==> src/rtl/conv_gpio_ctrl.sv <==
// conv_gpio_ctrl
//   Command sequencer between a software-paced GPIO word and a 2D convolution datapath.
//   Each rising edge of i_gpio_valid triggers exactly one action, chosen by i_gpio_ctrl:
//     000 kernel row write, 010 pixel write, 100 last pixel write and start,
//     011 step the result read pointer. Command 001 loads the image length at level.
//   After the last pixel it pulses o_conv_start, waits for i_conv_done, then raises o_led.
// Ports
//   clk, rst           clock, synchronous active-high reset
//   i_gpio_*           GPIO payload, command and strobe
//   o_kernel_*         kernel row data and one-hot row write enable
//   o_img_len          last column address (image length - 1)
//   o_mem_*            image bank write data, address and one-hot bank enable
//   o_conv_start       one-cycle convolver start pulse
//   i_conv_done        convolvers finished (level)
//   o_rd_bank/addr     result read pointer; i_rd_data returns one cycle later
//   o_gpio_data        registered, zero-extended result word
//   o_led              convolution complete
module conv_gpio_ctrl #(
   parameter int unsigned NB_DATA = 24,
   parameter int unsigned N_CONV  = 2,
   parameter int unsigned NB_ADDR = 10,
   parameter int unsigned NB_OUT  = 13,
   parameter int unsigned NB_GPIO = 32,
   localparam int unsigned NB_BANK = $clog2(N_CONV) + 1,
   localparam int unsigned N_IMG   = N_CONV + 2
) (
   input  logic               clk,
   input  logic               rst,
   input  logic [NB_DATA-1:0] i_gpio_data,
   input  logic [2:0]         i_gpio_ctrl,
   input  logic               i_gpio_valid,
   output logic [NB_DATA-1:0] o_kernel_data,
   output logic [2:0]         o_kernel_we,
   output logic [NB_ADDR-1:0] o_img_len,
   output logic [NB_DATA-1:0] o_mem_data,
   output logic [NB_ADDR-1:0] o_mem_addr,
   output logic [N_IMG-1:0]   o_mem_we,
   output logic               o_conv_start,
   input  logic               i_conv_done,
   output logic [NB_BANK-1:0] o_rd_bank,
   output logic [NB_ADDR-1:0] o_rd_addr,
   input  logic [NB_OUT-1:0]  i_rd_data,
   output logic [NB_GPIO-1:0] o_gpio_data,
   output logic               o_led
);

   localparam int unsigned NB_BCNT = $clog2(N_IMG);

   localparam logic [2:0] CmdKernel = 3'b000;
   localparam logic [2:0] CmdLen    = 3'b001;
   localparam logic [2:0] CmdPixel  = 3'b010;
   localparam logic [2:0] CmdRead   = 3'b011;
   localparam logic [2:0] CmdLast   = 3'b100;

   typedef enum logic [1:0] {StLoad, StRun, StDone} state_e;

   state_e               state_q, state_d;
   logic                 valid_q, valid_d;
   logic [1:0]           k_cnt_q, k_cnt_d;
   logic [NB_ADDR-1:0]   a_cnt_q, a_cnt_d;
   logic [NB_BCNT-1:0]   b_cnt_q, b_cnt_d;
   logic [NB_ADDR-1:0]   img_len_q, img_len_d;
   logic [NB_DATA-1:0]   kernel_data_q, kernel_data_d;
   logic [2:0]           kernel_we_q, kernel_we_d;
   logic [NB_DATA-1:0]   mem_data_q, mem_data_d;
   logic [NB_ADDR-1:0]   mem_addr_q, mem_addr_d;
   logic [N_IMG-1:0]     mem_we_q, mem_we_d;
   logic                 start_pend_q, start_pend_d;
   logic                 conv_start_q, conv_start_d;
   logic [NB_BANK-1:0]   rd_bank_q, rd_bank_d;
   logic [NB_ADDR-1:0]   rd_addr_q, rd_addr_d;
   logic [NB_GPIO-1:0]   gpio_data_q, gpio_data_d;
   logic                 led_q, led_d;
   logic                 rise;
   logic                 do_write;

   always_comb begin
      rise          = i_gpio_valid & ~valid_q;
      do_write      = 1'b0;
      valid_d       = i_gpio_valid;
      state_d       = state_q;
      k_cnt_d       = k_cnt_q;
      a_cnt_d       = a_cnt_q;
      b_cnt_d       = b_cnt_q;
      img_len_d     = img_len_q;
      kernel_data_d = kernel_data_q;
      kernel_we_d   = '0;
      mem_data_d    = mem_data_q;
      mem_addr_d    = mem_addr_q;
      mem_we_d      = '0;
      start_pend_d  = 1'b0;
      // Start fires one cycle after the final pixel write leaves the block.
      conv_start_d  = start_pend_q;
      rd_bank_d     = rd_bank_q;
      rd_addr_d     = rd_addr_q;
      gpio_data_d   = NB_GPIO'(i_rd_data);
      led_d         = led_q;

      unique case (state_q)
         StLoad: begin
            if (i_gpio_ctrl == CmdLen) begin
               img_len_d = i_gpio_data[NB_ADDR-1:0];
            end
            if (rise) begin
               case (i_gpio_ctrl)
                  CmdKernel: begin
                     kernel_data_d = i_gpio_data;
                     kernel_we_d   = 3'b001 << k_cnt_q;
                     k_cnt_d       = (k_cnt_q == 2'd2) ? 2'd0 : k_cnt_q + 2'd1;
                  end
                  CmdPixel: do_write = 1'b1;
                  CmdLast: begin
                     do_write     = 1'b1;
                     start_pend_d = 1'b1;
                     state_d      = StRun;
                  end
                  default: ;
               endcase
            end
         end
         StRun: begin
            // Ignore done during the pending and pulse cycles so a stale done cannot
            // complete a run that has not started yet.
            if (i_conv_done && !start_pend_q && !conv_start_q) begin
               state_d = StDone;
               led_d   = 1'b1;
            end
         end
         StDone: begin
            if (rise && i_gpio_ctrl == CmdRead) begin
               if (rd_addr_q == img_len_q - NB_ADDR'(2)) begin
                  rd_addr_d = '0;
                  rd_bank_d = (rd_bank_q == NB_BANK'(N_CONV - 1)) ? '0 : rd_bank_q + 1'b1;
               end else begin
                  rd_addr_d = rd_addr_q + 1'b1;
               end
            end else if (rise && i_gpio_ctrl == CmdKernel) begin
               // Reload: the same strobe writes kernel row 0.
               state_d       = StLoad;
               led_d         = 1'b0;
               a_cnt_d       = '0;
               b_cnt_d       = '0;
               rd_addr_d     = '0;
               rd_bank_d     = '0;
               k_cnt_d       = 2'd1;
               kernel_data_d = i_gpio_data;
               kernel_we_d   = 3'b001;
            end
         end
         default: state_d = StLoad;
      endcase

      if (do_write) begin
         mem_we_d   = N_IMG'(1) << b_cnt_q;
         mem_addr_d = a_cnt_q;
         mem_data_d = i_gpio_data;
         if (a_cnt_q == img_len_q) begin
            a_cnt_d = '0;
            b_cnt_d = (b_cnt_q == NB_BCNT'(N_IMG - 1)) ? '0 : b_cnt_q + 1'b1;
         end else begin
            a_cnt_d = a_cnt_q + 1'b1;
         end
      end
   end

   always_ff @(posedge clk) begin
      if (rst) begin
         state_q       <= StLoad;
         valid_q       <= 1'b0;
         k_cnt_q       <= '0;
         a_cnt_q       <= '0;
         b_cnt_q       <= '0;
         img_len_q     <= '0;
         kernel_data_q <= '0;
         kernel_we_q   <= '0;
         mem_data_q    <= '0;
         mem_addr_q    <= '0;
         mem_we_q      <= '0;
         start_pend_q  <= 1'b0;
         conv_start_q  <= 1'b0;
         rd_bank_q     <= '0;
         rd_addr_q     <= '0;
         gpio_data_q   <= '0;
         led_q         <= 1'b0;
      end else begin
         state_q       <= state_d;
         valid_q       <= valid_d;
         k_cnt_q       <= k_cnt_d;
         a_cnt_q       <= a_cnt_d;
         b_cnt_q       <= b_cnt_d;
         img_len_q     <= img_len_d;
         kernel_data_q <= kernel_data_d;
         kernel_we_q   <= kernel_we_d;
         mem_data_q    <= mem_data_d;
         mem_addr_q    <= mem_addr_d;
         mem_we_q      <= mem_we_d;
         start_pend_q  <= start_pend_d;
         conv_start_q  <= conv_start_d;
         rd_bank_q     <= rd_bank_d;
         rd_addr_q     <= rd_addr_d;
         gpio_data_q   <= gpio_data_d;
         led_q         <= led_d;
      end
   end

   assign o_kernel_data = kernel_data_q;
   assign o_kernel_we   = kernel_we_q;
   assign o_img_len     = img_len_q;
   assign o_mem_data    = mem_data_q;
   assign o_mem_addr    = mem_addr_q;
   assign o_mem_we      = mem_we_q;
   assign o_conv_start  = conv_start_q;
   assign o_rd_bank     = rd_bank_q;
   assign o_rd_addr     = rd_addr_q;
   assign o_gpio_data   = gpio_data_q;
   assign o_led         = led_q;

endmodule

==> config.mk <==
export PLATFORM = ihp-sg13g2
export DESIGN_NAME = conv_gpio_ctrl
export DESIGN_NICKNAME = d
export VERILOG_FILES = /design/src/rtl/conv_gpio_ctrl.sv
export SDC_FILE = /design/constraint.sdc
export NUM_CORES = 1
export LEC_CHECK = 0
export BUFFER_PORTS_ARGS = -buffer_cell sg13g2_buf_2
export CORE_MARGIN = 22
export CORE_UTILIZATION = 32
export CTS_CLUSTER_SIZE = 7
export DETAILED_ROUTE_END_ITERATION = 8
export PLACE_DENSITY_LB_ADDON = 0.1
export SYNTH_ARGS = -nofsm -noshare
export SYNTH_HDL_FRONTEND = slang
export SYNTH_SLANG_ARGS = --single-unit
==> constraint.sdc <==
create_clock -name clk -period 1.6 [get_ports clk]
set_clock_uncertainty 0.2 [all_clocks]
set_input_delay 0.16 -clock clk [delete_from_list [all_inputs] [get_ports clk]]
set_output_delay 0.16 -clock clk [all_outputs]
set_load 0.005 [all_outputs]
==> run metrics, run 1 <==
crit path DAT=1.58 ns; Max H-tree Level=5; f_max=645.9 MHz; # DRC=0; area share of the largest cell type after synthesis=56.03%; total grt overflow=0; CP Launch Type=flop; flops & latches, synth=120; Die Y=225.1 µm; crit share post-route=96.76%; # nets final=1,071; ant diodes=0; CP top delay family=simple AND/OR/NAND/NOR gates; Tot GR Track Use=6.954%; pin count of the biggest net entering global routing=17; worst min path class=in -> reg; P&R area growth vs syn=46.90%; Main synth FF type=dfrbpq_1; setup TNS=0 ns; initial antenna violation count=0; cell taking the most area after synthesis=dfrbpq_1; clock tree from TritonCTS=built; IO Count=165; first-pass GRT wire length=39.64 mm; Placed Area=12,910 µm²; # fillers=1,930; Place WS=-0.02125 ns; most numerous cell in the Yosys netlist=nand2_1; ANT nets after route=0; pwr/cell area=566.9 nW/µm²; Final Hold Vio Count=0; fin crit period=1.548 ns; clock root buffer=buf_8; status=finished, violations left; list of most frequent post-synthesis cells=nand2_1, dfrbpq_1, a21oi_1; RSZ-0062 raised after global routing=yes; LEAKAGE=1.140 µW; Clk pin slew, worst setup/hold paths=0.02 ns; clk buf depth=3; relative slew slack=91.08%; n_taps=0; crit end category=flop; Final Non-Filler Cells=1,033; cts bufs inserted=49; row count=47; Syn Inst Count=621; synth warn=1; share of layout cells above drive strength 1=24.10%; finished layout cell area=15,410 µm²; vias per cell=4.967; Synth area leaders=dfrbpq_1, nand2_1, a21oi_1; worst skew pair latency=0.36 ns; Setup Viol. Count Final=0; worst vdd ir=13.65 mV; Vias=5,131; final worst slack=0.05181 ns; critical path, cell by cell=nand2b_2 > or4_1 > nor4_2 > buf_2 > nand4_1 > xor2_1 > nor3_2; number of I/O port buffers=145; Iteration-0 DRC Markers=198; Initial Util=32.64%; Worst-Margin Slew=0.2237 ns; max-cap violations=0; minimum hold slack=0.01988 ns; crit-path max cell delay=0.25 ns; sequential area share after synthesis=56.03%; final wirelength=26.55 mm; drt pass-1 iters=4; post-DR wirelength/cell=25.70 µm; Worst Path Max Fanout=4; Crit path buffers/inverters=1; Die W=225.1 µm; distinct cell type count after synthesis=35; sum of net half-perimeters after detailed placement=20.81 mm; critical path required time=1.63 ns; failing checks=max-fanout violations; Final Max Slew Viols=0; # placed instances=918; pins over their fanout limit=1; Die Area=50,660 µm²; Avg Cell Area, Syn=16.90 µm²; Slowest-stage cell, CP=or4_1; Synth Cell Area=10,490 µm²; crit path kind=reg -> reg; CTS sink count=120; Core Area=32,150 µm²; RD Place Congestion=0.5689; vias in the first global route=5,512
==> registers in the layout, indices dropped and copies added (netlist names) <==
register	cells
o_kernel_data	24
o_led	1
b_cnt_q	2
o_rd_addr	10
o_rd_bank	2
o_conv_start	1
k_cnt_q	2
o_mem_data	24
conv_start_d	1
valid_q	1
o_kernel_we	3
o_gpio_data	13
o_mem_addr	10
o_mem_we	4
state_q	2
a_cnt_q	10
o_img_len	10
==> layer usage <==
layer	vias to the layer above	GRT usage [%]	wire, µm
Metal2	2265	16.28	13920
Metal5	-	0	0
Metal4	0	0	398
Metal1	2811	-	-
Metal3	55	11.97	12230
==> per-stage QoR <==
| stage | util [%] | total power (µW) |
|---|---|---|
| 2_1_floorplan | - | 4384 |
| 3_5_place_dp | 40.16 | 4550 |
| 4_1_cts | 47.26 | 8791 |
| 3_3_place_gp | 40.16 | 4545 |
| 6_report | 47.94 | 8738 |
| 5_1_grt | 47.94 | 9029 |
==> power by group <==
part           total, µW  internal (µW)  switching (µW)
combinational        440            208             232
sequential          4160           4140            23.8
clock               4130           2970            1160
==> worst reg2reg max path, stage by stage, from the launching register on <==
cell,delay (ns)
dfrbpq_1,0.17
nand2b_2,0.12
or4_1,0.25
nor4_2,0.19
buf_2,0.14
nand4_1,0.14
xor2_1,0.14
nor3_2,0.07
==> cell families (layout without fill, tap and decap cells) <==
logic type	Yosys count	after routing	synth area share (%)
multiplexers	4	4	0.6917
other	2	139	0.1383
AO/OA/AOI/OAI	100	100	8.766
XOR/XNOR	32	32	4.427
flip-flops	120	120	56.03
AND/OR/NAND/NOR	283	283	23.21
buffers and inverters	80	355	6.744
==> worst paths after layout <==
| check | start | to | slack (ns) | depth (start not counted) |
|---|---|---|---|---|
| worst min-delay path | i_gpio_valid | o_rd_bank[1]$_SDFFE_PP0P_ | 0.02 | 6 |
| worst max-delay path | state_q[0]$_SDFFE_PP0P_ | o_rd_addr[8]$_SDFFE_PP0P_ | 0.05 | 7 |
| worst max register to register | state_q[0]$_SDFFE_PP0P_ | o_rd_addr[8]$_SDFFE_PP0P_ | 0.05 | 7 |
| worst min register to register | conv_start_d$_SDFF_PP0_ | o_conv_start$_SDFF_PP0_ | 0.07 | 1 |
==> final cells by class <==
| cell class | count | area, µm² | share of cell area [%] |
|---|---|---|---|
| flip-flops and latches | 120 | 5884 | 38.18 |
| repair buffers | 289 | 2956 | 19.18 |
| tie cells | 139 | 1009 | 6.545 |
| inverters | 9 | 48.99 | 0.3178 |
| multi-input cells | 419 | 3968 | 25.74 |
| clock buffers | 49 | 1504 | 9.759 |
| clock inverters | 8 | 43.55 | 0.2825 |
==> what timing repair did <==
item / 4_1_cts / 5_1_grt
setup buffers: 0 / 17
setup endpoints to repair: 0 / 30
hold buffers: 45 / 0
gates resized for setup: 0 / 27
endpoints found under the hold margin: 84 / 0
==> placed cells by master, fill, tap and decap left out, types with 10 or more instances in the layout <==
cell type	synthesis	layout
dfrbpq_1	120	117
nor2b_1	19	19
xnor2_1	19	19
nor2_1	18	17
nand2b_1	12	10
nand2_1	153	153
nand3_1	10	10
xor2_1	13	13
nand4_1	10	10
buf_1	52	70
buf_2	8	161
buf_8	2	37
buf_16	1	17
dlygate4sd3_1	0	43
tielo	1	19
a21oi_1	80	79
inv_1	9	17
tiehi	1	120
o21ai_1	16	16
nor3_1	21	15
(Power assumes the default switching activity.)
==> inputs of run 2 (changes only) <==
--- a/config.mk
+++ b/config.mk
@@ -8,6 +8,7 @@
 export BUFFER_PORTS_ARGS = -buffer_cell sg13g2_buf_2
 export CORE_MARGIN = 22
 export CORE_UTILIZATION = 32
+export CTS_BUF_LIST = sg13g2_buf_8
 export CTS_CLUSTER_SIZE = 7
 export DETAILED_ROUTE_END_ITERATION = 8
 export PLACE_DENSITY_LB_ADDON = 0.1
==> run 2 against run 1 <==
The run still ends with max-fanout violations unresolved; combinational power is 1% higher; worst hold slack improved by 0.012 ns; first-iteration DRC count grew 2.5%; global-route usage about the same; clock power decreased by 20%; utilization shrank 1.3 points; die area unchanged; count of clock-buffer cells in the layout unchanged; register-to-register slack worse by 0.02 ns; critical endpoint is now o_rd_addr[4]$_SDFFE_PP0P_; largest power group unchanged; highest routed layer is now Metal5.
==> run metrics, run 2 (synthesis results as in run 1) <==
Worst-Margin Slew=0.2216 ns (was 0.2237 ns); relative slew slack=91.16% (was 91.08%); pin count of the biggest net entering global routing=17 (unchanged); n_taps=0 (unchanged); # nets final=1,069 (was 1,071); worst min path class=in -> reg (unchanged); f_max=638.3 MHz (was 645.9 MHz); crit-path most repeated cell=buf_1; worst skew pair latency=0.30 ns (was 0.36 ns); worst vdd ir=9.878 mV (was 13.65 mV); status=finished, violations left (unchanged); Setup Viol. Count Final=0 (unchanged); clk buf depth=3 (unchanged); initial antenna violation count=0 (unchanged); ant diodes=0 (unchanged); final worst slack=0.03335 ns (was 0.05181 ns); Final Hold Vio Count=0 (unchanged); cts bufs inserted=49 (unchanged); setup TNS=0 ns (unchanged); crit path DAT=1.53 ns (was 1.58 ns); commonest non-fill, non-tap cell in the layout=buf_2 (unchanged); crit share post-route=97.92% (was 96.76%); Max H-tree Level=5 (unchanged); Iteration-0 DRC Markers=203 (was 198); Place WS=-0.02125 ns (unchanged); RD Place Congestion=0.5689 (unchanged); crit path kind=reg -> reg (unchanged); clock root buffer=buf_8 (unchanged); Die Y=225.1 µm (unchanged); IO Count=165 (unchanged); Initial Util=32.64% (unchanged); failing checks=max-fanout violations (unchanged); Core Area=32,150 µm² (unchanged); # DRC=0 (unchanged); crit-path max cell delay=0.25 ns (about the same); Die W=225.1 µm (unchanged); clock tree from TritonCTS=built (unchanged); final wirelength=26.68 mm (was 26.55 mm); RSZ-0062 raised after global routing=yes (unchanged); pwr/cell area=527.5 nW/µm² (was 566.9 nW/µm²); # fillers=1,964 (was 1,930); Tot GR Track Use=6.998% (was 6.954%); vias per cell=5.020 (was 4.967); CP top delay family=simple AND/OR/NAND/NOR gates (unchanged); LEAKAGE=1.154 µW (was 1.140 µW); Die Area=50,660 µm² (unchanged); critical path required time=1.57 ns (was 1.63 ns); finished layout cell area=14,990 µm² (was 15,410 µm²); row count=47 (unchanged); post-DR wirelength/cell=25.88 µm (was 25.70 µm); number of I/O port buffers=145 (unchanged); pins over their fanout limit=1 (unchanged); P&R area growth vs syn=42.90% (was 46.90%); share of layout cells above drive strength 1=23.86% (was 24.10%); total grt overflow=0 (unchanged); Vias=5,176 (was 5,131); Clk pin slew, worst setup/hold paths=0.02 ns (about the same); most frequent cells in the layout=buf_2, nand2_1, tiehi (unchanged); crit end category=flop (unchanged); Final Max Slew Viols=0 (unchanged); drt pass-1 iters=4 (unchanged); Worst Path Max Fanout=4 (unchanged); CTS sink count=120 (unchanged); ANT nets after route=0 (unchanged); max-cap violations=0 (unchanged); Crit path buffers/inverters=6 (was 1); fin crit period=1.567 ns (was 1.548 ns); critical path, cell by cell=nand2b_2 > or4_1 > buf_1 > buf_1 > buf_1 > buf_1 > buf_1 > buf_1 > nor3_1 > xnor2_1 > nor3_1 (was nand2b_2 > or4_1 > nor4_2 > buf_2 > nand4_1 > xor2_1 > nor3_2); sum of net half-perimeters after detailed placement=20.81 mm (unchanged); Placed Area=12,910 µm² (unchanged); vias in the first global route=5,515 (was 5,512); first-pass GRT wire length=39.78 mm (was 39.64 mm); CP Launch Type=flop (unchanged); Slowest-stage cell, CP=or4_1 (unchanged)
==> run 2: cell count changes in the layout (fill, tap and decap cells not counted), sizes merged <==
cell | previous run | this run
dlygate4sd2 | 2 | 0
==> run 2: worst paths after layout <==
kind	slack [ns]	startpoint	end	cells past startpoint
max	0.03	valid_q$_SDFF_PP0_	o_rd_addr[4]$_SDFFE_PP0P_	11
min	0.03	i_gpio_valid	conv_start_d$_SDFF_PP0_	6
max reg2reg	0.03	valid_q$_SDFF_PP0_	o_rd_addr[4]$_SDFFE_PP0P_	11
min reg2reg	0.07	conv_start_d$_SDFF_PP0_	o_conv_start$_SDFF_PP0_	1
==> run 2: timing repair <==
action,4_1_cts,5_1_grt
setup endpoints to repair,0,30
hold buffers,43,0
hold endpoints to repair,77,0
setup buffers,0,13
gates resized for setup,0,21
==> run 2: power breakdown <==
group / internal [µW] / switching [µW]
clock: 2250 / 1050
sequential: 4140 / 24.8
combinational: 212 / 234
total: 6600 / 1310
==> run 2: metal layers <==
layer	track usage, %	wire [µm]	up-vias
Metal5	0	19	-
Metal4	0	398	4
Metal3	11.93	12230	68
Metal2	16.53	14040	2295
Metal1	-	-	2809
==> run 2: worst min-delay path, cell delays in order <==
cell,delay [ns]
buf_2,0.06
nand2b_2,0.05
buf_1,0.09
nor2_1,0.04
nand2_1,0.05
nor3_1,0.04
==> run 2: final cells by class <==
type	instances	area (µm²)	share of cell area, %
clock buffer	49	1156	7.708
tie	139	1009	6.728
sequential	120	5884	39.24
timing repair buffer	287	2914	19.43
multi-input combinational	419	3939	26.27
inverter	9	48.99	0.3267
clock inverter	8	43.55	0.2904
==> run 2: per-stage QoR <==
step                util (%)  hold slack [ns]  cells  power (µW)
finish                 46.64          0.03230   1031        7909
CTS                    46.07          0.03072   1018        7944
global placement       40.16          0.06446    918        4545
floorplan                  -          0.04794    758        4384
global route           46.64          0.03068   1031        8187
detailed placement     40.16          0.06885    918        4550
==> inputs of run 3 (changes only) <==
--- a/config.mk
+++ b/config.mk
@@ -7,7 +7,7 @@
 export LEC_CHECK = 0
 export BUFFER_PORTS_ARGS = -buffer_cell sg13g2_buf_2
 export CORE_MARGIN = 22
-export CORE_UTILIZATION = 32
+export CORE_UTILIZATION = 40
 export CTS_BUF_LIST = sg13g2_buf_8
 export CTS_CLUSTER_SIZE = 7
 export DETAILED_ROUTE_END_ITERATION = 8
==> run 3 against run 2 <==
Setup slack better by 0.044 ns; critical endpoint is now o_rd_addr[3]$_SDFFE_PP0P_; register-to-register slack better by 0.04 ns; count of clock-buffer cells in the layout stayed put; cell count is 1.6% lower; largest cell class unchanged; worst hold slack worse by 0.0075 ns; sequential share of layout area is 0.58 points higher; the flow still finishes with violations (max-fanout violations).
==> run metrics, run 3 (synthesis results as in run 1) <==
final worst slack=0.07754 ns (was 0.03335 ns); sum of net half-perimeters after detailed placement=19.47 mm (was 20.81 mm); Initial Util=40.86% (was 32.64%); P&R area growth vs syn=40.79% (was 42.90%); row count=42 (was 47); Worst Path Max Fanout=5 (was 4); ANT nets after route=0 (unchanged); area of the multi-input gates=3914 µm² (was 3939 µm²); cts bufs inserted=49 (unchanged); Place WS=-0.02913 ns (was -0.02125 ns); clock root buffer=buf_8 (unchanged); drt pass-1 iters=4 (unchanged); minimum hold slack=0.02475 ns (was 0.03230 ns); Slowest-stage cell, CP=or4_1 (unchanged); # fillers=1,419 (was 1,964); max-cap violations=0 (unchanged); post-DR wirelength/cell=24.69 µm (was 25.88 µm); most frequent cells in the layout=buf_2, nand2_1, tiehi (unchanged); Tot GR Track Use=7.902% (was 6.998%); clk buf depth=3 (unchanged); worst min path class=in -> reg (unchanged); initial antenna violation count=0 (unchanged); final wirelength=25.06 mm (was 26.68 mm); Clk pin slew, worst setup/hold paths=0.02 ns (about the same); status=finished, violations left (unchanged); CTS sink count=120 (unchanged); # DRC=0 (unchanged); worst skew pair latency=0.30 ns (about the same); n_taps=0 (unchanged); ant diodes=0 (unchanged); Setup Viol. Count Final=0 (unchanged); Core Area=25,680 µm² (was 32,150 µm²); crit-path max cell delay=0.23 ns (was 0.25 ns); commonest non-fill, non-tap cell in the layout=buf_2 (unchanged); relative slew slack=88.93% (was 91.16%); total grt overflow=0 (unchanged); LEAKAGE=0.7706 µW (was 1.154 µW); fin crit period=1.522 ns (was 1.567 ns); Die W=206.0 µm (was 225.1 µm); first-pass GRT wire length=37.57 mm (was 39.78 mm); pins over their fanout limit=1 (unchanged); Iteration-0 DRC Markers=211 (was 203); crit path kind=reg -> reg (unchanged); clock tree from TritonCTS=built (unchanged); Final Non-Filler Cells=1,015 (was 1,031); Crit path buffers/inverters=2 (was 6); final design utilization=57.52% (was 46.64%); number of I/O port buffers=145 (unchanged); CP Launch Type=flop (unchanged); finished layout cell area=14,770 µm² (was 14,990 µm²); # placed instances=911 (was 918); vias per cell=5.004 (was 5.020); f_max=656.8 MHz (was 638.3 MHz); critical path required time=1.57 ns (about the same); Placed Area=12,790 µm² (was 12,910 µm²); failing checks=max-fanout violations (unchanged); critical path, cell by cell=or4_1 > or3_1 > buf_2 > o21ai_1 > and2_2 > a21oi_2 > buf_8 > nor3_1 (was nand2b_2 > or4_1 > buf_1 > buf_1 > buf_1 > buf_1 > buf_1 > buf_1 > nor3_1 > xnor2_1 > nor3_1); # nets final=1,053 (was 1,069); CP top delay family=simple AND/OR/NAND/NOR gates (unchanged); vias in the first global route=5,321 (was 5,515); Die Y=206.0 µm (was 225.1 µm); FF/Latch Area=5882 µm² (was 5884 µm²); crit path DAT=1.49 ns (was 1.53 ns); crit end category=flop (unchanged); RD Place Congestion=0.5794 (was 0.5689); pwr/cell area=533.3 nW/µm² (was 527.5 nW/µm²); Die Area=42,420 µm² (was 50,660 µm²); Final Max Slew Viols=0 (unchanged); worst vdd ir=10.86 mV (was 9.878 mV); pin count of the biggest net entering global routing=17 (unchanged); Final Hold Vio Count=0 (unchanged); Max H-tree Level=5 (unchanged); IO Count=165 (unchanged); share of layout cells above drive strength 1=22.66% (was 23.86%); crit share post-route=95.15% (was 97.92%); Worst-Margin Slew=0.2776 ns (was 0.2216 ns); Vias=5,079 (was 5,176)
[run 3: changes by cell type in the layout (fill, tap and decap cells not counted), sizes merged]
cell / before / now
buf: 293 / 278
dlygate4sd3: 43 / 42
[run 3: final cells by class]
| cell class | instances | area share [%] |
|---|---|---|
| Tie cell | 139 | 6.829 |
| Clock buffer | 49 | 7.824 |
| Clock inverter | 8 | 0.2948 |
| Inverter | 9 | 0.3316 |
| Multi-Input combinational cell | 419 | 26.49 |
| Sequential cell | 120 | 39.82 |
| Timing Repair Buffer | 271 | 18.41 |
[run 3: worst min-delay path, cell delays in order]
cell	delay [ns]
buf_2	0.09
nand2b_1	0.10
nor4_1	0.06
nand2_1	0.04
o21ai_1	0.04
[run 3: path summary, 6_finish.rpt]
check,from,endpoint,slack [ns],depth (start not counted)
worst max-delay path,o_img_len[2]$_SDFFE_PP0P_,o_rd_addr[3]$_SDFFE_PP0P_,0.08,8
worst min-delay path,i_gpio_ctrl[2],o_rd_bank[1]$_SDFFE_PP0P_,0.02,5
worst max register to register,o_img_len[2]$_SDFFE_PP0P_,o_rd_addr[3]$_SDFFE_PP0P_,0.08,8
worst min register to register,b_cnt_q[1]$_SDFF_PP0_,o_mem_we[0]$_SDFF_PP0_,0.08,1
[run 3: report_power, final]
part           switching, µW  internal, µW
Combinational            222           194
Clock                   1050          2250
Sequential              22.9          4140
Total                   1300          6580
[run 3: per-stage QoR]
| step | power, µW | TNS (ns) |
|---|---|---|
| after floorplan | 4384 | 0 |
| after global placement | 4523 | 0 |
| after detailed placement | 4531 | -0.03153 |
| after CTS | 7909 | 0 |
| after global routing | 8136 | -0.0007412 |
| final | 7879 | 0 |
[run 3: layer usage]
layer | up-vias | GRT usage [%] | wire, µm
Metal4 | 0 | 0 | 428
Metal1 | 2768 | - | -
Metal5 | - | 0 | 0
Metal3 | 80 | 12.79 | 10950
Metal2 | 2231 | 19.57 | 13680
[run 3: timing repair]
item                                    in CTS  in global routing
hold endpoints to repair                    80                  0
hold buffers                                42                  0
setup buffers                                0                  5
pin swaps                                    0                  9
resized for setup                            1                 12
endpoints found under the setup margin       1                 13
